This run uses the IHP SG13G2 PDK with a modified .lib file. The gates' delay, capacitance and power values were changed, so the results differ from those of the original IHP SG13G2. The other PDK files (.lef, .gds, wire RC) are unchanged.

`src/rtl/dsp_delay_pkg.sv`:
```
// Shared definitions for the runtime-configurable delay line: fill-state
// encoding, counter width helper and the depth clamp.
package dsp_delay_pkg;

    // Fill state of the delay line.
    typedef enum logic [1:0] {
        ST_EMPTY   = 2'd0,
        ST_FILLING = 2'd1,
        ST_FULL    = 2'd2
    } fill_state_t;

    // Depth used when the block is built with its default parameters.
    localparam int unsigned DEFAULT_MAX_STAGES = 16;

    // Width needed to hold a depth or fill count in 0..max_stages.
    function automatic int unsigned cnt_width(input int unsigned max_stages);
        return $clog2(max_stages + 1);
    endfunction

    // Counter / length width for the default build.
    localparam int unsigned DEFAULT_CNT_W = $clog2(DEFAULT_MAX_STAGES + 1);

    // Requested depth forced into 1..max_len; 0 becomes 1, anything above
    // the physical depth becomes the physical depth.
    function automatic int unsigned clamp_len(input int unsigned len,
                                              input int unsigned max_len);
        if (len == 0) begin
            return 1;
        end else if (len > max_len) begin
            return max_len;
        end else begin
            return len;
        end
    endfunction

endpackage

```
`src/rtl/dline_stage.sv`:
```
// One sample register of the delay line. Reset and flush both clear it;
// reset wins, then flush, then the shift enable.
module dline_stage #(
    parameter int gp_data_width = 8
) (
    input  logic                     i_clk,
    input  logic                     i_rst,
    input  logic                     i_flush,
    input  logic                     i_ena,
    input  logic [gp_data_width-1:0] i_d,
    output logic [gp_data_width-1:0] o_q
);

    logic [gp_data_width-1:0] data_q;

    // Sample register: clear on reset/flush, capture on enable, else hold.
    always_ff @(posedge i_clk) begin
        if (i_rst) begin
            data_q <= '0;
        end else if (i_flush) begin
            data_q <= '0;
        end else if (i_ena) begin
            data_q <= i_d;
        end
    end

    assign o_q = data_q;

endmodule

```
`src/rtl/shift_register_var.sv`:
```
// Runtime-configurable, flushable delay line. All physical stages shift on
// every enable; the active depth only selects which stage drives o_data and
// how many shifts the fill counter must see before the line counts as full.
//
// Handshake: there is no backpressure. A sample is accepted on every rising
// edge where i_ena is high and neither reset nor flush is asserted. o_valid
// is a one-cycle strobe on the cycle after such an edge whenever the line is
// full after it; the consumer must take o_data in that cycle.
module shift_register_var
    import dsp_delay_pkg::*;
#(
    parameter int gp_data_width = 8,
    parameter int gp_max_stages = 16
) (
    input  logic                                   i_clk,
    input  logic                                   i_rst,
    input  logic                                   i_ena,
    input  logic                                   i_flush,
    input  logic                                   i_load,
    input  logic [cnt_width(gp_max_stages)-1:0]    i_len,
    input  logic [gp_data_width-1:0]               i_data,
    output logic [gp_data_width-1:0]               o_data,
    output logic [gp_max_stages*gp_data_width-1:0] o_taps,
    output logic                                   o_valid,
    output logic                                   o_fill_done,
    output logic [cnt_width(gp_max_stages)-1:0]    o_len,
    output logic [1:0]                             o_dbg_state
);

    localparam int LEN_W = cnt_width(gp_max_stages);
    localparam int W     = gp_data_width;

    logic [W-1:0]     stage_q [gp_max_stages];
    logic [W-1:0]     stage_d [gp_max_stages];
    logic             shift_en;

    fill_state_t      state_q, state_d;
    logic [LEN_W-1:0] len_q, len_d;
    logic [LEN_W-1:0] cnt_q, cnt_d;
    logic             valid_q, valid_d;
    logic [LEN_W-1:0] cnt_inc;
    logic [LEN_W-1:0] load_len;

    // A flush cycle discards the input sample and does not shift.
    assign shift_en = i_ena && !i_flush;

    // Chain wiring: stage 0 takes the new sample, stage k takes stage k-1.
    always_comb begin
        for (int k = 0; k < gp_max_stages; k++) begin
            stage_d[k] = (k == 0) ? i_data : stage_q[(k == 0) ? 0 : k-1];
        end
    end

    genvar g;
    generate
        for (g = 0; g < gp_max_stages; g++) begin : g_stage
            dline_stage #(
                .gp_data_width(W)
            ) u_stage (
                .i_clk  (i_clk),
                .i_rst  (i_rst),
                .i_flush(i_flush),
                .i_ena  (shift_en),
                .i_d    (stage_d[g]),
                .o_q    (stage_q[g])
            );
        end
    endgenerate

    // Depth requested by i_len after clamping into 1..gp_max_stages.
    assign load_len = LEN_W'(clamp_len(int'(i_len), gp_max_stages));

    // Fill count after one more accepted sample, saturating at the depth.
    assign cnt_inc = (cnt_q < len_q) ? (cnt_q + LEN_W'(1)) : cnt_q;

    // Next-state logic for depth, fill counter, fill state and valid strobe.
    always_comb begin
        state_d = state_q;
        len_d   = len_q;
        cnt_d   = cnt_q;
        valid_d = 1'b0;

        if (i_load) begin
            len_d = load_len;
        end

        if (i_flush) begin
            cnt_d   = '0;
            state_d = ST_EMPTY;
        end else if (i_load) begin
            if (i_ena) begin
                cnt_d   = LEN_W'(1);
                state_d = (load_len == LEN_W'(1)) ? ST_FULL : ST_FILLING;
                valid_d = (load_len == LEN_W'(1));
            end else begin
                cnt_d   = '0;
                state_d = ST_EMPTY;
            end
        end else if (i_ena) begin
            cnt_d = cnt_inc;
            case (state_q)
                ST_EMPTY, ST_FILLING: begin
                    state_d = (cnt_inc == len_q) ? ST_FULL : ST_FILLING;
                end
                ST_FULL: begin
                    state_d = ST_FULL;
                end
                default: begin
                    state_d = ST_EMPTY;
                end
            endcase
            valid_d = (state_d == ST_FULL);
        end
    end

    // Control registers; reset restores an empty line at maximum depth.
    always_ff @(posedge i_clk) begin
        if (i_rst) begin
            state_q <= ST_EMPTY;
            len_q   <= LEN_W'(gp_max_stages);
            cnt_q   <= '0;
            valid_q <= 1'b0;
        end else begin
            state_q <= state_d;
            len_q   <= len_d;
            cnt_q   <= cnt_d;
            valid_q <= valid_d;
        end
    end

    // Output tap: the stage at index r_len-1.
    always_comb begin
        o_data = '0;
        for (int k = 0; k < gp_max_stages; k++) begin
            if (LEN_W'(k + 1) == len_q) begin
                o_data = stage_q[k];
            end
        end
    end

    // Flatten all stages onto the tap bus, stage 0 in the low bits.
    always_comb begin
        o_taps = '0;
        for (int k = 0; k < gp_max_stages; k++) begin
            o_taps[k*W +: W] = stage_q[k];
        end
    end

    assign o_valid     = valid_q;
    assign o_fill_done = (state_q == ST_FULL);
    assign o_len       = len_q;
    assign o_dbg_state = state_q;

endmodule

```
`config.mk`:
```
export PLATFORM = ihp-sg13g2
export DESIGN_NAME = shift_register_var
export DESIGN_NICKNAME = d
export VERILOG_FILES = /design/src/rtl/dsp_delay_pkg.sv /design/src/rtl/dline_stage.sv /design/src/rtl/shift_register_var.sv
export SDC_FILE = /design/constraint.sdc
export NUM_CORES = 1
export LEC_CHECK = 0
export BUFFER_PORTS_ARGS = -buffer_cell sg13g2_buf_2
export CORE_ASPECT_RATIO = 0.8
export CORE_MARGIN = 35
export CORE_UTILIZATION = 59
export CTS_CLUSTER_DIAMETER = 60
export DETAILED_ROUTE_END_ITERATION = 7
export LIB_FILES = /design/modified/sg13g2_stdcell_typ_1p20V_25C.lib
export PLACE_DENSITY = 0.87
export SKIP_LAST_GASP = 1
export SYNTH_ARGS = -nofsm -noshare
export SYNTH_HDL_FRONTEND = slang
export SYNTH_SLANG_ARGS = --single-unit
```
`constraint.sdc`:
```
create_clock -name i_clk -period 1.6 [get_ports i_clk]
set_input_delay 0.08 -clock i_clk [delete_from_list [all_inputs] [get_ports i_clk]]
set_output_delay 0.08 -clock i_clk [all_outputs]
set_load 0.01 [all_outputs]
```
`ihp-sg13g2_excerpts/config.mk`:
```
# Excerpt of ihp-sg13g2/config.mk
# A value set with ?= is a default, which the design's own settings replace.
export DONT_USE_CELLS += \
sg13g2_lgcp_1 \
sg13g2_sighold \
sg13g2_slgcp_1 \
sg13g2_dfrbp_2
export CORE_MARGIN ?= 17.5
export PLACE_DENSITY ?= 0.65
export MIN_ROUTING_LAYER    ?= Metal2
export MAX_ROUTING_LAYER    ?= Metal5
```
`ihp-sg13g2_excerpts/tech.lef`:
```
# Excerpt of ihp-sg13g2/lef/sg13g2_tech.lef
LAYER Metal1
  TYPE ROUTING ;
  DIRECTION HORIZONTAL ;
  PITCH 0.42 ;
  WIDTH 0.16 ;
END Metal1
LAYER Metal2
  TYPE ROUTING ;
  DIRECTION VERTICAL ;
  PITCH 0.48 ;
  WIDTH 0.20 ;
END Metal2
LAYER Metal3
  TYPE ROUTING ;
  DIRECTION HORIZONTAL ;
  PITCH 0.42 ;
  WIDTH 0.20 ;
END Metal3
LAYER Metal4
  TYPE ROUTING ;
  DIRECTION VERTICAL ;
  PITCH 0.48 ;
  WIDTH 0.20 ;
END Metal4
LAYER Metal5
  TYPE ROUTING ;
  DIRECTION HORIZONTAL ;
  PITCH 0.42 ;
  WIDTH 0.20 ;
END Metal5
# Excerpt of ihp-sg13g2/lef/sg13g2_stdcell.lef
SITE CoreSite
  CLASS CORE ;
  SIZE 0.48 BY 3.78 ;
END CoreSite
```
`ihp-sg13g2_excerpts/setRC.tcl`:
```
# Excerpt of ihp-sg13g2/setRC.tcl
# Resistance in kohm and capacitance in pF, per um of wire. Final timing uses extracted values instead.
set_layer_rc -layer Metal2 -resistance 2.53519E-03 -capacitance 1.69121E-04
set_layer_rc -layer Metal3 -resistance 1.54329E-03 -capacitance 1.82832E-04
set_layer_rc -layer Metal4 -resistance 6.31424E-04 -capacitance 1.66454E-04
set_layer_rc -layer Metal5 -resistance 6.84051E-04 -capacitance 8.57431E-05
set_wire_rc -signal -resistance 2.07259E-03 -capacitance 1.73072E-04
set_wire_rc -clock -resistance 2.48603E-03 -capacitance 1.44812E-04
```
`ihp-sg13g2_excerpts/modified/cells.lib`:
```
/* modified .lib: these are not the original PDK's values */
/* Excerpt of the modified library that the flow read. Cells: for some kinds of gate, the type with
   the most instances after synthesis of run 1. It also covers part of the worst setup path after
   synthesis of run 1. Some of that path's arcs have their delay table, with only the index points
   near the path's slews and loads. Of an arc's conditions, only those that set its delay on the
   path are kept. The other tables are samples, cut to their first index points. Everything else is
   left out. */
/* /design/modified/sg13g2_stdcell_typ_1p20V_25C.lib (modified) */
library (sg13g2_stdcell_typ_1p20V_25C) {
  delay_model : table_lookup;
  capacitive_load_unit (1,pf);
  leakage_power_unit : "1pW";
  time_unit : "1ns";
  voltage_unit : "1V";
  nom_voltage : 1.2;
  power_lut_template (POWER_7x7ds1) {
    variable_1 : input_transition_time;
    variable_2 : total_output_net_capacitance;
  }
  lu_table_template (TIMING_DELAY_7x7ds1) {
    variable_1 : input_net_transition;
    variable_2 : total_output_net_capacitance;
  }
  power_lut_template (passive_POWER_7x1ds1) {
    variable_1 : input_transition_time;
  }
  cell (sg13g2_a21o_1) {
    area : 12.7008;
    pin (X) {
      direction : "output";
      function : "((A1*A2)+B1)";
      max_capacitance : 0.3;
      timing () {
        related_pin : "A2";
        timing_sense : positive_unate;
        timing_type : combinational;
        when : "!B1";
        cell_fall (TIMING_DELAY_7x7ds1) {
          index_1 ("0.0186, 0.0966, 0.174");
          index_2 ("0.001, 0.0234, 0.039");
          values ( \
            "0.0864756, 0.141928, 0.173043", \
            "0.113351, 0.16937, 0.200432", \
            "0.132056, 0.189258, 0.220575" \
          );
        }
      }
    }
    pin (A1) {
      direction : "input";
      capacitance : 0.00239147;
      rise_capacitance : 0.00238478;
      fall_capacitance : 0.00239817;
    }
    pin (A2) {
      direction : "input";
      capacitance : 0.00247046;
      rise_capacitance : 0.00250922;
      fall_capacitance : 0.00243169;
    }
    pin (B1) {
      direction : "input";
      capacitance : 0.00231583;
      rise_capacitance : 0.00237244;
      fall_capacitance : 0.00225923;
    }
  }
  cell (sg13g2_a21oi_1) {
    area : 9.072;
    cell_leakage_power : 190.032;
    pin (Y) {
      direction : "output";
      function : "!((A1*A2)+B1)";
      max_capacitance : 0.3;
      internal_power () {
        related_pin : "B1";
        rise_power (POWER_7x7ds1) {
          index_1 ("0.0186, 0.0966, 0.174");
          index_2 ("0.001, 0.0234, 0.039");
          values ( \
            "0.00213864, 0.00256534, 0.00252598", \
            "0.00208195, 0.00232801, 0.00237381", \
            "0.00222881, 0.00225501, 0.00231175" \
          );
        }
      }
    }
    pin (A1) {
      direction : "input";
      capacitance : 0.00265225;
      rise_capacitance : 0.00262761;
      fall_capacitance : 0.00267689;
    }
    pin (A2) {
      direction : "input";
      capacitance : 0.00268355;
      rise_capacitance : 0.00272432;
      fall_capacitance : 0.00264278;
    }
    pin (B1) {
      direction : "input";
      capacitance : 0.0025329;
      rise_capacitance : 0.00259494;
      fall_capacitance : 0.00247086;
    }
  }
  cell (sg13g2_and2_2) {
    area : 10.8864;
    pin (X) {
      direction : "output";
      function : "(A*B)";
      max_capacitance : 0.6;
      timing () {
        related_pin : "A";
        timing_sense : positive_unate;
        timing_type : combinational;
        cell_rise (TIMING_DELAY_7x7ds1) {
          index_1 ("0.0186, 0.0966");
          index_2 ("0.001, 0.0468");
          values ( \
            "0.072231, 0.140718", \
            "0.104229, 0.173457" \
          );
        }
      }
    }
    pin (A) {
      direction : "input";
      capacitance : 0.00236094;
      rise_capacitance : 0.00236466;
      fall_capacitance : 0.00235721;
    }
    pin (B) {
      direction : "input";
      capacitance : 0.00237449;
      rise_capacitance : 0.00242861;
      fall_capacitance : 0.00232038;
    }
  }
  cell (sg13g2_and4_1) {
    area : 14.5152;
    cell_leakage_power : 209.634;
    pin (X) {
      direction : "output";
      function : "(A*B*C*D)";
      max_capacitance : 0.3;
    }
    pin (A) {
      direction : "input";
      capacitance : 0.00220389;
      rise_capacitance : 0.00219145;
      fall_capacitance : 0.00221632;
    }
    pin (B) {
      direction : "input";
      capacitance : 0.00232108;
      rise_capacitance : 0.00235314;
      fall_capacitance : 0.00228902;
    }
    pin (C) {
      direction : "input";
      capacitance : 0.00231681;
      rise_capacitance : 0.00235752;
      fall_capacitance : 0.00227609;
    }
    pin (D) {
      direction : "input";
      capacitance : 0.00232421;
      rise_capacitance : 0.0023737;
      fall_capacitance : 0.00227471;
    }
  }
  cell (sg13g2_buf_1) {
    area : 7.2576;
    cell_leakage_power : 104.801;
    pin (X) {
      direction : "output";
      function : "A";
      max_capacitance : 0.3;
    }
    pin (A) {
      direction : "input";
      capacitance : 0.00176544;
      rise_capacitance : 0.00178833;
      fall_capacitance : 0.00174256;
    }
  }
  cell (sg13g2_buf_8) {
    area : 23.5872;
    pin (X) {
      direction : "output";
      function : "A";
      max_capacitance : 2.4;
      timing () {
        related_pin : "A";
        timing_sense : positive_unate;
        timing_type : combinational;
        cell_rise (TIMING_DELAY_7x7ds1) {
          index_1 ("0.0186, 0.0966");
          index_2 ("0.001, 0.1872, 0.312");
          values ( \
            "0.0581052, 0.133859, 0.179481", \
            "0.0974256, 0.174403, 0.21987" \
          );
        }
      }
    }
    pin (A) {
      direction : "input";
      capacitance : 0.00668131;
      rise_capacitance : 0.0067929;
      fall_capacitance : 0.00656972;
    }
  }
  cell (sg13g2_dfrbpq_1) {
    area : 48.9888;
    cell_leakage_power : 929.139;
    pin (Q) {
      direction : "output";
      function : "IQ";
      max_capacitance : 0.3;
      timing () {
        related_pin : "CLK";
        timing_sense : non_unate;
        timing_type : rising_edge;
        cell_rise (TIMING_DELAY_7x7ds1) {
          index_1 ("0.0186, 0.0966");
          index_2 ("0.001, 0.0234");
          values ( \
            "0.153186, 0.217125", \
            "0.190005, 0.254508" \
          );
        }
      }
    }
    pin (CLK) {
      direction : "input";
      capacitance : 0.00224344;
      rise_capacitance : 0.00240517;
      fall_capacitance : 0.00205475;
      internal_power () {
        rise_power (passive_POWER_7x1ds1) {
          index_1 ("0.0186, 0.0966");
          values ( \
            "0.0180063, 0.0173766" \
          );
        }
      }
    }
    pin (D) {
      direction : "input";
      capacitance : 0.00114989;
      rise_capacitance : 0.00114172;
      fall_capacitance : 0.00115807;
    }
    pin (RESET_B) {
      direction : "input";
      capacitance : 0.00412019;
      rise_capacitance : 0.00412824;
      fall_capacitance : 0.00411349;
    }
    ff (IQ,IQN) {
      clear : "RESET_B'";
      clocked_on : "CLK";
      next_state : "D";
    }
  }
  cell (sg13g2_inv_1) {
    area : 5.4432;
    cell_leakage_power : 61.1131;
    pin (Y) {
      direction : "output";
      function : "!(A)";
      max_capacitance : 0.3;
      timing () {
        related_pin : "A";
        timing_sense : negative_unate;
        timing_type : combinational;
        cell_fall (TIMING_DELAY_7x7ds1) {
          index_1 ("0.0186, 0.0966");
          index_2 ("0.001, 0.0234");
          values ( \
            "0.0167024, 0.0606045", \
            "0.0333347, 0.098994" \
          );
        }
      }
    }
    pin (A) {
      direction : "input";
      capacitance : 0.00237998;
      rise_capacitance : 0.00242294;
      fall_capacitance : 0.00233704;
    }
  }
  cell (sg13g2_mux2_1) {
    area : 18.144;
    cell_leakage_power : 354.728;
    pin (X) {
      direction : "output";
      function : "(!S*A0)+(S*A1)";
      max_capacitance : 0.3;
      timing () {
        related_pin : "S";
        timing_sense : negative_unate;
        timing_type : combinational;
        when : "(A0 * !A1)";
        cell_fall (TIMING_DELAY_7x7ds1) {
          index_1 ("0.0186, 0.0966, 0.174");
          index_2 ("0.001, 0.0234, 0.039");
          values ( \
            "0.128905, 0.190356, 0.223954", \
            "0.159953, 0.221337, 0.255049", \
            "0.179737, 0.241012, 0.274862" \
          );
        }
      }
    }
    pin (A0) {
      direction : "input";
      capacitance : 0.00236347;
      rise_capacitance : 0.00239956;
      fall_capacitance : 0.00232737;
    }
    pin (A1) {
      direction : "input";
      capacitance : 0.00245192;
      rise_capacitance : 0.00248787;
      fall_capacitance : 0.00241597;
    }
    pin (S) {
      direction : "input";
      capacitance : 0.00429276;
      rise_capacitance : 0.0043321;
      fall_capacitance : 0.00425343;
    }
  }
  cell (sg13g2_nand2_1) {
    area : 7.2576;
    cell_leakage_power : 162.491;
    pin (Y) {
      direction : "output";
      function : "!(A*B)";
      max_capacitance : 0.3;
      timing () {
        related_pin : "A";
        timing_sense : negative_unate;
        timing_type : combinational;
        cell_rise (TIMING_DELAY_7x7ds1) {
          index_1 ("0.0186, 0.0966");
          index_2 ("0.001, 0.0234, 0.039");
          values ( \
            "0.0186288, 0.0712254, 0.106679", \
            "0.0358386, 0.106201, 0.142919" \
          );
        }
      }
      internal_power () {
        related_pin : "B";
        rise_power (POWER_7x7ds1) {
          index_1 ("0.0186, 0.0966, 0.174");
          index_2 ("0.001, 0.0234, 0.039");
          values ( \
            "0.00316495, 0.00340433, 0.00336428", \
            "0.00291743, 0.00318346, 0.00319189", \
            "0.00310619, 0.0030834, 0.00314361" \
          );
        }
      }
    }
    pin (A) {
      direction : "input";
      capacitance : 0.00265506;
      rise_capacitance : 0.00269343;
      fall_capacitance : 0.00261668;
    }
    pin (B) {
      direction : "input";
      capacitance : 0.00273987;
      rise_capacitance : 0.00284835;
      fall_capacitance : 0.00263138;
    }
  }
  cell (sg13g2_nor2_1) {
    area : 7.2576;
    cell_leakage_power : 103.654;
    pin (Y) {
      direction : "output";
      function : "!(A+B)";
      max_capacitance : 0.3;
      timing () {
        related_pin : "A";
        timing_sense : negative_unate;
        timing_type : combinational;
        cell_rise (TIMING_DELAY_7x7ds1) {
          index_1 ("0.0186, 0.0966");
          index_2 ("0.001, 0.0234");
          values ( \
            "0.0260077, 0.107209", \
            "0.0406786, 0.126505" \
          );
        }
      }
    }
    pin (A) {
      direction : "input";
      capacitance : 0.00282783;
      rise_capacitance : 0.00280133;
      fall_capacitance : 0.00285434;
    }
    pin (B) {
      direction : "input";
      capacitance : 0.00271473;
      rise_capacitance : 0.00278328;
      fall_capacitance : 0.00264617;
    }
  }
  cell (sg13g2_o21ai_1) {
    area : 9.072;
    cell_leakage_power : 214.022;
    pin (Y) {
      direction : "output";
      function : "!((A1+A2)*B1)";
      max_capacitance : 0.3;
      timing () {
        related_pin : "A1";
        timing_sense : negative_unate;
        timing_type : combinational;
        cell_rise (TIMING_DELAY_7x7ds1) {
          index_1 ("0.0186, 0.0966, 0.174");
          index_2 ("0.001, 0.0234, 0.039");
          values ( \
            "0.0541416, 0.181138, 0.268097", \
            "0.0772321, 0.207386, 0.294574", \
            "0.092246, 0.22985, 0.317357" \
          );
        }
      }
    }
    pin (A1) {
      direction : "input";
      capacitance : 0.00252866;
      rise_capacitance : 0.00259813;
      fall_capacitance : 0.00245919;
    }
    pin (A2) {
      direction : "input";
      capacitance : 0.00250545;
      rise_capacitance : 0.00264566;
      fall_capacitance : 0.00236525;
    }
    pin (B1) {
      direction : "input";
      capacitance : 0.00240722;
      rise_capacitance : 0.00247472;
      fall_capacitance : 0.00233973;
    }
  }
  cell (sg13g2_or2_1) {
    area : 9.072;
    cell_leakage_power : 196.47;
    pin (X) {
      direction : "output";
      function : "(A+B)";
      max_capacitance : 0.3;
    }
    pin (A) {
      direction : "input";
      capacitance : 0.00227125;
      rise_capacitance : 0.00226256;
      fall_capacitance : 0.00227993;
    }
    pin (B) {
      direction : "input";
      capacitance : 0.00211335;
      rise_capacitance : 0.00216104;
      fall_capacitance : 0.00206565;
    }
  }
  cell (sg13g2_or3_1) {
    area : 12.7008;
    pin (X) {
      direction : "output";
      function : "(A+B+C)";
      max_capacitance : 0.3;
      timing () {
        related_pin : "C";
        timing_sense : positive_unate;
        timing_type : combinational;
        cell_fall (TIMING_DELAY_7x7ds1) {
          index_1 ("0.0186, 0.0966, 0.174");
          index_2 ("0.001, 0.0234");
          values ( \
            "0.073216, 0.121784", \
            "0.0918482, 0.140839", \
            "0.106837, 0.156678" \
          );
        }
      }
    }
    pin (A) {
      direction : "input";
      capacitance : 0.00238669;
      rise_capacitance : 0.00239643;
      fall_capacitance : 0.00237697;
    }
    pin (B) {
      direction : "input";
      capacitance : 0.00232542;
      rise_capacitance : 0.00235923;
      fall_capacitance : 0.00229161;
    }
    pin (C) {
      direction : "input";
      capacitance : 0.00221083;
      rise_capacitance : 0.00229944;
      fall_capacitance : 0.00212224;
    }
  }
  cell (sg13g2_tiehi) {
    area : 7.2576;
    cell_leakage_power : 66.776;
    pin (L_HI) {
      direction : "output";
      function : "1";
    }
  }
  cell (sg13g2_xnor2_1) {
    area : 14.5152;
    cell_leakage_power : 373.953;
    pin (Y) {
      direction : "output";
      function : "!(A^B)";
      max_capacitance : 0.3;
      timing () {
        related_pin : "A";
        timing_sense : non_unate;
        timing_type : combinational;
        cell_rise (TIMING_DELAY_7x7ds1) {
          index_1 ("0.0186, 0.0966, 0.174");
          index_2 ("0.001, 0.0234");
          values ( \
            "0.0353575, 0.12117", \
            "0.0532596, 0.142079", \
            "0.0643807, 0.160139" \
          );
        }
      }
    }
    pin (A) {
      direction : "input";
      capacitance : 0.00556557;
      rise_capacitance : 0.00559843;
      fall_capacitance : 0.00553271;
    }
    pin (B) {
      direction : "input";
      capacitance : 0.00503743;
      rise_capacitance : 0.00505851;
      fall_capacitance : 0.00501634;
    }
  }
}
```
The following results are with the modified .lib, not the original.
---- The excerpt's cells in the synthesized netlist of run 1 ----
cells by type
  cell type                      count  total area (µm²)
  nand2_1                        268    1945.0
  dfrbpq_1                       141    6907.4
  a21oi_1                        138    1251.9
  buf_1                          43     312.1
  nor2_1                         23     166.9
  o21ai_1                        10     90.7
  or2_1                          10     90.7
  inv_1                          6      32.7
  buf_8                          3      70.8
  mux2_1                         3      54.4
  and4_1                         3      43.5
  or3_1                          3      38.1
  xnor2_1                        2      29.0
  a21o_1                         1      12.7
  and2_2                         1      10.9
  tiehi                          1      7.3
  types not in the excerpt (16)  152    1675.9
  total                          808    12740.1

---- Slew, load and delay along the worst setup path after synthesis of run 1 ----
OpenSTA, ideal clock, no wires.
start of the path
  path type ............................... flip-flop to flip-flop
  clock arrival at the launching flip-flop .. 0.0000 ns
arcs
  cell type  arc       edges         slew at the input (ns)  fanout  output load (pF)  arc delay (ns)
  dfrbpq_1   CLK -> Q  rise -> rise  0.0000                  2       0.0168            0.1894
  buf_8      A -> X    rise -> rise  0.0762                  7       0.0208            0.0953
  inv_1      A -> Y    rise -> fall  0.0276                  3       0.0078            0.0328
  a221oi_1   A2 -> Y   fall -> rise  0.0267                  2       0.0048            0.1339
  or2_1      B -> X    rise -> rise  0.1112                  3       0.0080            0.0722
  and2_2     A -> X    rise -> rise  0.0294                  3       0.0093            0.0891
  mux2_1     S -> X    rise -> fall  0.0336                  1       0.0021            0.1380
  or3_1      C -> X    fall -> fall  0.0309                  3       0.0075            0.0902
  a21o_1     A2 -> X   fall -> fall  0.0310                  1       0.0012            0.0911
at the end point
  arrival time ............................ 0.9320 ns
  required time ........................... 1.4849 ns
  setup slack ............................. 0.5529 ns

The following results are with the modified .lib, not the original.
==> results.toml, run 1 <==
[power_and_ir_drop]
power_density_normalized_to_cell_area_nw_per_um2 = 695
highest_ir_drop_seen_on_vdd_mv = 13.3
cellLeakagePower_nw = 477

[yosys]
ys_seq_area_frac = 0.542
ys.warnings.count = 1
synthTopCellsByArea = "dfrbpq_1, nand2_1, a21oi_1, a22oi_1, buf_1"
cell_type_with_the_highest_aggregate_area_in_the_netlist = "dfrbpq_1"
postSynthCellCount = 808
post_synth_top_cells = "nand2_1, dfrbpq_1, a21oi_1"
synthesis.area_per_instance_sq_um = 15.8
syn_area_sq_um = 12700
synth.distinct_cells = 32
post-synth-top-area-fraction = 0.542
synth_ff_type = "dfrbpq_1"
yosys.cell_count.top_type = "nand2_1"
number_of_synthesized_register_bits = 141

[route]
drt_wl_total_mm = 39.3
count_of_unresolved_drc_violations_after_routing = 0
route.detailed.vias_per_inst = 6.29
dr.first_iter.drc_count = 800
route.layer.metal2.wl_mm = 17.6
antenna_left = 0
metal4WireLength_mm = 3.37
metal3_length_mm = 18.1
route.detailed.wl_per_inst_um = 32.0
vias = 7713
detailedRoute.firstPassIterationCount = 5

[critical_path]
slowest_delay_ns = 0.24
depth_of_the_worst_register_to_register_path = 7
cp.required_ns = 1.52
cp_cell_sequence = "buf_4, nand2b_1, nor3_2, buf_2, a22oi_1, nand4_1, or2_1, buf_2"
cp_slowest_cell = "dfrbpq_1"
crit_path_frequent_cell = "buf_2"
path_buf_inv = 3
start_kind = "flip-flop"
worst_setup_path_category = "reg -> out"
data_arrival_time_at_the_worst_slack_endpoint_ns = 1.48
critical_path_depth = 8
worstPathMaxFanout = 7
critical_path.endpoint_type = "output port"
path_delay_family = "simple AND/OR/NAND/NOR gates"

[finish]
drive_gt1_frac = 0.200
layout-area-overhead-vs-synth_pct = 36.1
final_design_area_no_fill_sq_um = 17300
antenna_cells = 0
design.final.nets = 1234

[timing]
drv_slew = 0
timing.final.ws_setup_ns = 0.0399
timing.slew.headroom = 0.902
final_hold_viol_count = 0
worst_clock_skew_ns = 0.00313
layout_worst_path_cycle_share = 0.975
max_freq_mhz = 641
setup_viol = 0
finalSetupTns_ns = 0
tightest_slew_ns = 0.245
drv_fanout = 1
final.min_clock_period_ns = 1.56

[outcome]
violated_checks = "max-fanout violations"
status = "complete, but fails checks"

[die]
io_pins = 163
die_area_sq_um = 47200
floorplan.initialDensity = 0.604
placement_rows = 34
core_area_sq_um = 21100
chip_height_um = 201
tapCellCount = 0
fp.dieW_um = 234

[placed_design]
place.detailed.hpwl_mm = 29.3
placement.io_buffers = 162
gp_congestion = 0.569
post-place-ws_ns = 0.356
post_dp_cell_area_sq_um = 15300

[hold_path]
hold_path_class = "in -> reg"
number_of_cells_on_the_worst_hold_path = 4

[global_route]
antenna_found_initial = 0
grt_pass1_vias = 7274
grt_pass1_wl_mm = 56.1
grt_start_max_net_pins = 17
globalRouteTotalUtil = 0.106
grt.overflow.total = 0

[clock_tree]
worst_skew_pair.late_latency_ns = 0.35
tritoncts_num_sinks = 141
cts.htree.levels = 5
worst_setup_hold_path_clk_slew_ns = 0.02
cts_buffers = 49
cts_tree = "built"
ctsRootBufferMaster = "buf_8"
ctsLongestPathBuffers = 3

[job]
max-cap-violations = 0
## final cells by class
| type | instances | area, sq um |
|---|---|---|
| clock buffer | 49 | 1500 |
| clock inverter | 13 | 70.8 |
| fill | 794 | 3750 |
| inverter | 6 | 32.7 |
| multi-input combinational | 600 | 5290 |
| sequential | 141 | 6910 |
| tie | 141 | 1020 |
| timing repair buffer | 277 | 2510 |
## state kept, by name, summed over array words and instances, names as in the netlist
register             cells
cnt_q                    5
g_stage.u_stage.o_q    128
o_valid                  1
o_len                    5
o_dbg_state              2
## repair_timing
item	4_1_cts	5_1_grt
gates resized for setup	1	11
hold endpoints to repair	15	0
pin swaps	0	6
hold buffers	19	0
setup endpoints to repair	3	8
setup buffers	0	18
## layer usage
layer | part of all wire | global-route usage | vias up
Metal5 | 0.0060 | 0 | -
Metal3 | 0.46 | 0.179 | 543
Metal1 | - | - | 3582
Metal4 | 0.086 | 0.00649 | 33
Metal2 | 0.45 | 0.246 | 3555
## power breakdown
group,switching [mW],internal (mW)
clock network,1.11,2.80
logic,0.202,0.110
registers,0.0168,7.82
## worst reg2reg max path, stage by stage (launching register included)
cell	delay, ns
dfrbpq_1	0.23
nand2b_2	0.14
a221oi_1	0.16
or2_1	0.09
and2_2	0.10
mux2_1	0.15
or3_1	0.12
a21o_1	0.10
## layout by cell type (no fill, tap or decap), drive strengths merged
master	instances
a21o	1
a21oi	138
a221oi	3
a22oi	64
and2	1
and4	3
buf	307
dfrbpq	141
dlygate4sd3	19
inv	19
mux2	3
nand2	268
nand2b	12
nand3	9
nand3b	1
nand4	15
nor2	23
nor2b	14
nor3	14
nor4	3
o21ai	10
or2	10
or3	3
or4	1
tiehi	141
xnor2	2
xor2	2
## worst paths after layout
check                              from                         end  slack, ns
max                            o_len[1]                   o_data[0]       0.04
min                               i_ena   g_stage[9].u_stage.o_q[3]       0.06
max reg2reg                    cnt_q[3]              o_dbg_state[0]       0.41
min reg2reg  g_stage[14].u_stage.o_q[7]  g_stage[15].u_stage.o_q[7]       0.30
## kinds of logic (layout without fill, tap and decap cells)
| kind of cell | count (synthesis) | after routing | share of synthesized area |
|---|---|---|---|
| compound gates | 216 | 216 | 0.164 |
| xor+xnor | 4 | 4 | 0.00456 |
| buf+inv | 66 | 345 | 0.0430 |
| flops | 141 | 141 | 0.542 |
| mux | 3 | 3 | 0.00427 |
| other cells | 1 | 141 | 0.000570 |
| simple gates | 377 | 377 | 0.241 |
## metrics by stage
step,util,hold WS [ns],total power [mW],std cells
2_1_floorplan,-,0.170,8.07,948
3_3_place_gp,0.724,0.222,8.15,1128
3_5_place_dp,0.724,0.224,8.15,1128
4_1_cts,0.814,0.0451,12.0,1209
5_1_grt,0.822,0.0575,12.3,1227
6_report,0.822,0.0583,12.1,1227
No activity file was read; power rests on OpenSTA's default activity.
==> run 2: changes to the inputs <==
- PLACE_DENSITY: 0.87 -> 0.88
The following results are with the modified .lib, not the original.
==> run 2 against run 1 <==
The flow still finishes with violations (max-fanout violations). Routed wire length up 3.3%. Setup slack worse by 0.033 ns. Hold slack better by 0.0014 ns. Utilization down 0.20 points. Critical endpoint is now o_data[3]. Largest cell class unchanged.
==> results.toml, run 2 (same netlist as run 1, synthesis figures left out) <==
[outcome]
status = "complete, but fails checks"
violated_checks = "max-fanout violations"

[route]
detailedRoute.firstPassIterationCount = 5
drt_wl_total_mm = 40.6
dr.first_iter.drc_count = 739
route.detailed.vias_per_inst = 6.39
count_of_unresolved_drc_violations_after_routing = 0
antenna_left = 0
route.detailed.wl_per_inst_um = 33.3
vias = 7789

[global_route]
grt_start_max_net_pins = 17
globalRouteTotalUtil = 0.106
grt_pass1_wl_mm = 56.4
grt_pass1_vias = 7257
grt.overflow.total = 0
antenna_found_initial = 0

[clock_tree]
cts.htree.levels = 5
worst_skew_pair.late_latency_ns = 0.35
ctsRootBufferMaster = "buf_8"
ctsLongestPathBuffers = 3
cts_tree = "built"
worst_setup_hold_path_clk_slew_ns = 0.03
tritoncts_num_sinks = 141
cts_buffers = 49

[hold_path]
number_of_cells_on_the_worst_hold_path = 5
hold_path_class = "in -> reg"

[die]
core_area_sq_um = 21100
io_pins = 163
placement_rows = 34
die_area_sq_um = 47200
fp.dieW_um = 234
tapCellCount = 0
chip_height_um = 201
floorplan.initialDensity = 0.604

[finish]
layout_common_cells = "nand2_1, buf_2, tiehi"
antenna_cells = 0
post_layout_nonfiller_instances = 1219
drive_gt1_frac = 0.199
largest_reg_flops = 128
mostFrequentLayoutCell = "nand2_1"
design.final.nets = 1226
layout-area-overhead-vs-synth_pct = 35.8
utilization = 0.820

[timing]
final_hold_viol_count = 0
setup_viol = 0
finalSetupTns_ns = 0
layout_worst_path_cycle_share = 0.996
drv_fanout = 1
timing.slew.headroom = 0.907
tightest_slew_ns = 0.232
drv_slew = 0
final.min_clock_period_ns = 1.59
worst_clock_skew_ns = 0.0144
grt_setup_unrepaired = "true"
hold_ws_ns = 0.0597
max_freq_mhz = 628

[power_and_ir_drop]
power_density_normalized_to_cell_area_nw_per_um2 = 699
cellLeakagePower_nw = 489
p_total_mw = 12.1
highest_ir_drop_seen_on_vdd_mv = 27.1

[placed_design]
gp_congestion = 0.562
placement.io_buffers = 162
place.detailed.hpwl_mm = 29.0
place_inst = 1126

[critical_path]
data_arrival_time_at_the_worst_slack_endpoint_ns = 1.51
worstPathMaxFanout = 8
worst_setup_path_category = "reg -> out"
depth_of_the_worst_register_to_register_path = 8
cp.required_ns = 1.52
critical_path.endpoint_type = "output port"
start_kind = "flip-flop"

[job]
max-cap-violations = 0
## run 2: cell types whose count changed in the layout (fill, tap and decap cells not counted)
cell,before,now
buf_2,172,167
buf_1,84,80
nor2_1,22,20
nor2_2,1,3
buf_4,2,1
buf_8,33,34
dlygate4sd3_1,19,20
## run 2: power breakdown
part | internal [mW] | switching [mW]
registers | 7.81 | 0.0178
logic | 0.112 | 0.206
clock network | 2.80 | 1.15
total | 10.7 | 1.38
## run 2: through the flow
stage	worst slack [ns]	cell area (sq um)
after floorplan	0.553	13800
after global placement	0.347	15300
after detailed placement	0.347	15300
after CTS	-0.0197	17200
after global routing	-0.0546	17300
final	0.00705	17300
## run 2: area by class of cell
class                   count  area [sq um]
clock buffers              49          1500
clock inverters            13          70.8
fillers                   759          3790
inverters                   6          32.7
multi-input cells         600          5300
flip-flops and latches    141          6910
tie cells                 141          1020
repair buffers            269          2460
## run 2: what timing repair did
item	in CTS	in global routing
setup buffers	3	8
hold buffers	21	0
setup endpoints to repair	6	9
pin swaps	1	1
hold endpoints to repair	16	0
gates resized for setup	2	12
## run 2: worst paths after layout
path	slack (ns)	from	endpoint
worst min-delay path	0.06	i_flush	o_valid
worst min register to register	0.29	g_stage[9].u_stage.o_q[0]	g_stage[10].u_stage.o_q[0]
worst max-delay path	0.007	o_len[1]	o_data[3]
worst max register to register	0.33	o_len[2]	o_dbg_state[1]
## run 2: routing by layer
metal	track usage	vias up	wire (um)
Metal4	0.00334	30	3590
Metal1	-	3565	-
Metal3	0.174	579	18000
Metal5	0	-	231
Metal2	0.257	3615	18800
## run 2: worst max-delay path, stage by stage (launching register included)
cell and delay (ns):
dfrbpq_2 0.23, buf_2 0.14, buf_2 0.13, nor4_2 0.04
buf_2 0.13, a22oi_1 0.15, nand4_1 0.15, or2_1 0.11
buf_2 0.09
==> run 3: changes to the inputs <==
- ABC_AREA: unset -> 1
- CORE_UTILIZATION: 59 -> 25
- PLACE_DENSITY: 0.88 -> 0.44
- RECOVER_POWER: unset -> 100
The following results are with the modified .lib, not the original.
==> run 3 against run 2 <==
The run still ends with max-fanout violations unresolved. Critical path type unchanged. Final area is 2.3% lower. Sequential share of layout area increased by 0.94 points. Final cell count rose by 1.4%.
==> results.toml, run 3 <==
[yosys]
synth-compound-area-share = 0.241
post-synth-top-area-fraction = 0.545
cell_type_with_the_highest_aggregate_area_in_the_netlist = "dfrbpq_1"
yosys.cell_count.top_type = "inv_1"
syn_area_sq_um = 12700
number_of_synthesized_register_bits = 141
synth_simple_gate_area_share = 0.102
synth_comb_area_leader = "compound AO/OA/AOI/OAI gates"
synth_ff_type = "dfrbpq_1"
ys.warnings.count = 1
ys_seq_area_frac = 0.545
synthesis.area_per_instance_sq_um = 15.3
post_synth_top_cells = "inv_1, dfrbpq_1, a21oi_1"
post_synth_mux_area_share = 0
synthTopCellsByArea = "dfrbpq_1, a21oi_1, o21ai_1, inv_1, a22oi_1"
postSynthCellCount = 827
synthXorXnorAreaFrac = 0.00229
synth.distinct_cells = 26

[clock_tree]
cts_tree = "built"
worst_skew_pair.late_latency_ns = 0.35
tritoncts_num_sinks = 141
worst_setup_hold_path_clk_slew_ns = 0.03
ctsRootBufferMaster = "buf_8"
cts_buffers = 49
cts.htree.levels = 5
ctsLongestPathBuffers = 3

[route]
count_of_unresolved_drc_violations_after_routing = 0
vias = 6886
route.layer.metal2.wl_mm = 20.6
route.detailed.vias_per_inst = 5.57
detailedRoute.firstPassIterationCount = 4
drt_wl_total_mm = 44.0
route.detailed.wl_per_inst_um = 35.6
antenna_left = 0
dr.first_iter.drc_count = 371
metal3_length_mm = 22.2
metal4WireLength_mm = 1.23

[global_route]
grt_start_max_net_pins = 17
globalRouteTotalUtil = 0.0656
grt_pass1_vias = 7034
antenna_found_initial = 0
grt_pass1_wl_mm = 61.8
grt.overflow.total = 0

[critical_path]
cp.required_ns = 1.52
start_kind = "flip-flop"
data_arrival_time_at_the_worst_slack_endpoint_ns = 1.39
worst-r2r-setup-slack_ns = 0.31
critical_path.endpoint_type = "output port"
worst_setup_path_category = "reg -> out"
worstPathMaxFanout = 8

[power_and_ir_drop]
cellLeakagePower_nw = 2460
power_density_normalized_to_cell_area_nw_per_um2 = 749
highest_ir_drop_seen_on_vdd_mv = 10.6
p_total_mw = 12.7

[outcome]
status = "complete, but fails checks"
violated_checks = "max-fanout violations"

[placed_design]
post_dp_cell_area_sq_um = 15200
gp_congestion = 0.533
place.detailed.hpwl_mm = 36.3
placement.io_buffers = 162

[timing]
drv_fanout = 1
timing.slew.headroom = 0.860
drv_slew = 0
hold_ws_ns = 0.119
final.min_clock_period_ns = 1.47
setup_viol = 0
max_freq_mhz = 680
tightest_slew_ns = 0.351
layout_worst_path_cycle_share = 0.919
final_hold_viol_count = 0
worst_clock_skew_ns = 0.00461

[die]
fp.dieW_um = 322
core_area_sq_um = 49400
io_pins = 163
floorplan.initialDensity = 0.256
die_area_sq_um = 87300
tapCellCount = 0
placement_rows = 52
chip_height_um = 271

[finish]
largest_reg_flops = 128
drive_gt1_frac = 0.0906
mostFrequentLayoutCell = "buf_1"
final_design_area_no_fill_sq_um = 16900
utilization = 0.342
layout-area-overhead-vs-synth_pct = 33.4
antenna_cells = 0
layout_common_cells = "buf_1, inv_1, tiehi"
num-fill-cells = 3350
design.final.nets = 1243

[job]
max-cap-violations = 0

[hold_path]
hold_path_class = "in -> reg"
==> run 3: cells by family (layout without fill, tap and decap cells) <==
kind of cell	after synthesis	count (layout)
other	1	141
xor gates and xnor gates	2	2
buffers and inverters	212	481
DFF	141	141
AOI/OAI and AO/OA	324	324
and+or+nand+nor	147	147
==> run 3: worst max-delay path: stages (launching register included) <==
cell      delay, ns
dfrbpq_1       0.21
buf_2          0.12
nor3_1         0.03
inv_1          0.07
nor2_1         0.09
a22oi_1        0.08
and4_1         0.15
nand4_1        0.14
buf_2          0.14
==> run 3: power breakdown <==
group / internal (mW) / switching [mW] / total [mW]
Sequential: 8.07 / 0.135 / 8.20
Clock: 2.80 / 1.13 / 3.93
Combinational: 0.193 / 0.335 / 0.528
==> run 3: final timing paths <==
| check | startpoint | endpoint | depth (start not counted) |
|---|---|---|---|
| setup / recovery | o_len[4] | o_data[6] | 8 |
| hold / removal | i_flush | g_stage[5].u_stage.o_q[1] | 4 |
| setup reg to reg | o_len[0] | o_len[0] | 4 |
| hold reg to reg | cnt_q[4] | cnt_q[4] | 2 |
==> run 3: layout make-up <==
| class | count | area (sq um) | share of cell area |
|---|---|---|---|
| Clock buffer | 49 | 1500 | 0.0889 |
| Clock inverter | 13 | 70.8 | 0.00418 |
| Inverter | 162 | 887 | 0.0525 |
| Multi-Input combinational cell | 473 | 4410 | 0.261 |
| Sequential cell | 141 | 6910 | 0.409 |
| Tie cell | 141 | 1020 | 0.0605 |
| Timing Repair Buffer | 257 | 2100 | 0.124 |
==> run 3: what timing repair did <==
item,CTS,global route
endpoints found under the hold margin,21,0
gates resized for setup,0,14
setup endpoints to repair,0,8
hold buffers,21,0
setup buffers,0,3
==> run 3: per-layer routing <==
metal	track usage	up-vias	share of wire
Metal2	0.144	3172	0.47
Metal3	0.119	155	0.50
Metal5	0	-	0.00039
Metal1	-	3557	-
Metal4	0.00189	2	0.028
==> run 3: stage by stage <==
stage	setup WS (ns)	setup TNS [ns]	std cells
2_1_floorplan	0.682	0	967
3_3_place_gp	0.404	0	1150
3_5_place_dp	0.401	0	1150
4_1_cts	0.00962	0	1233
5_1_grt	-0.00232	-0.00232	1236
6_report	0.129	0	1236
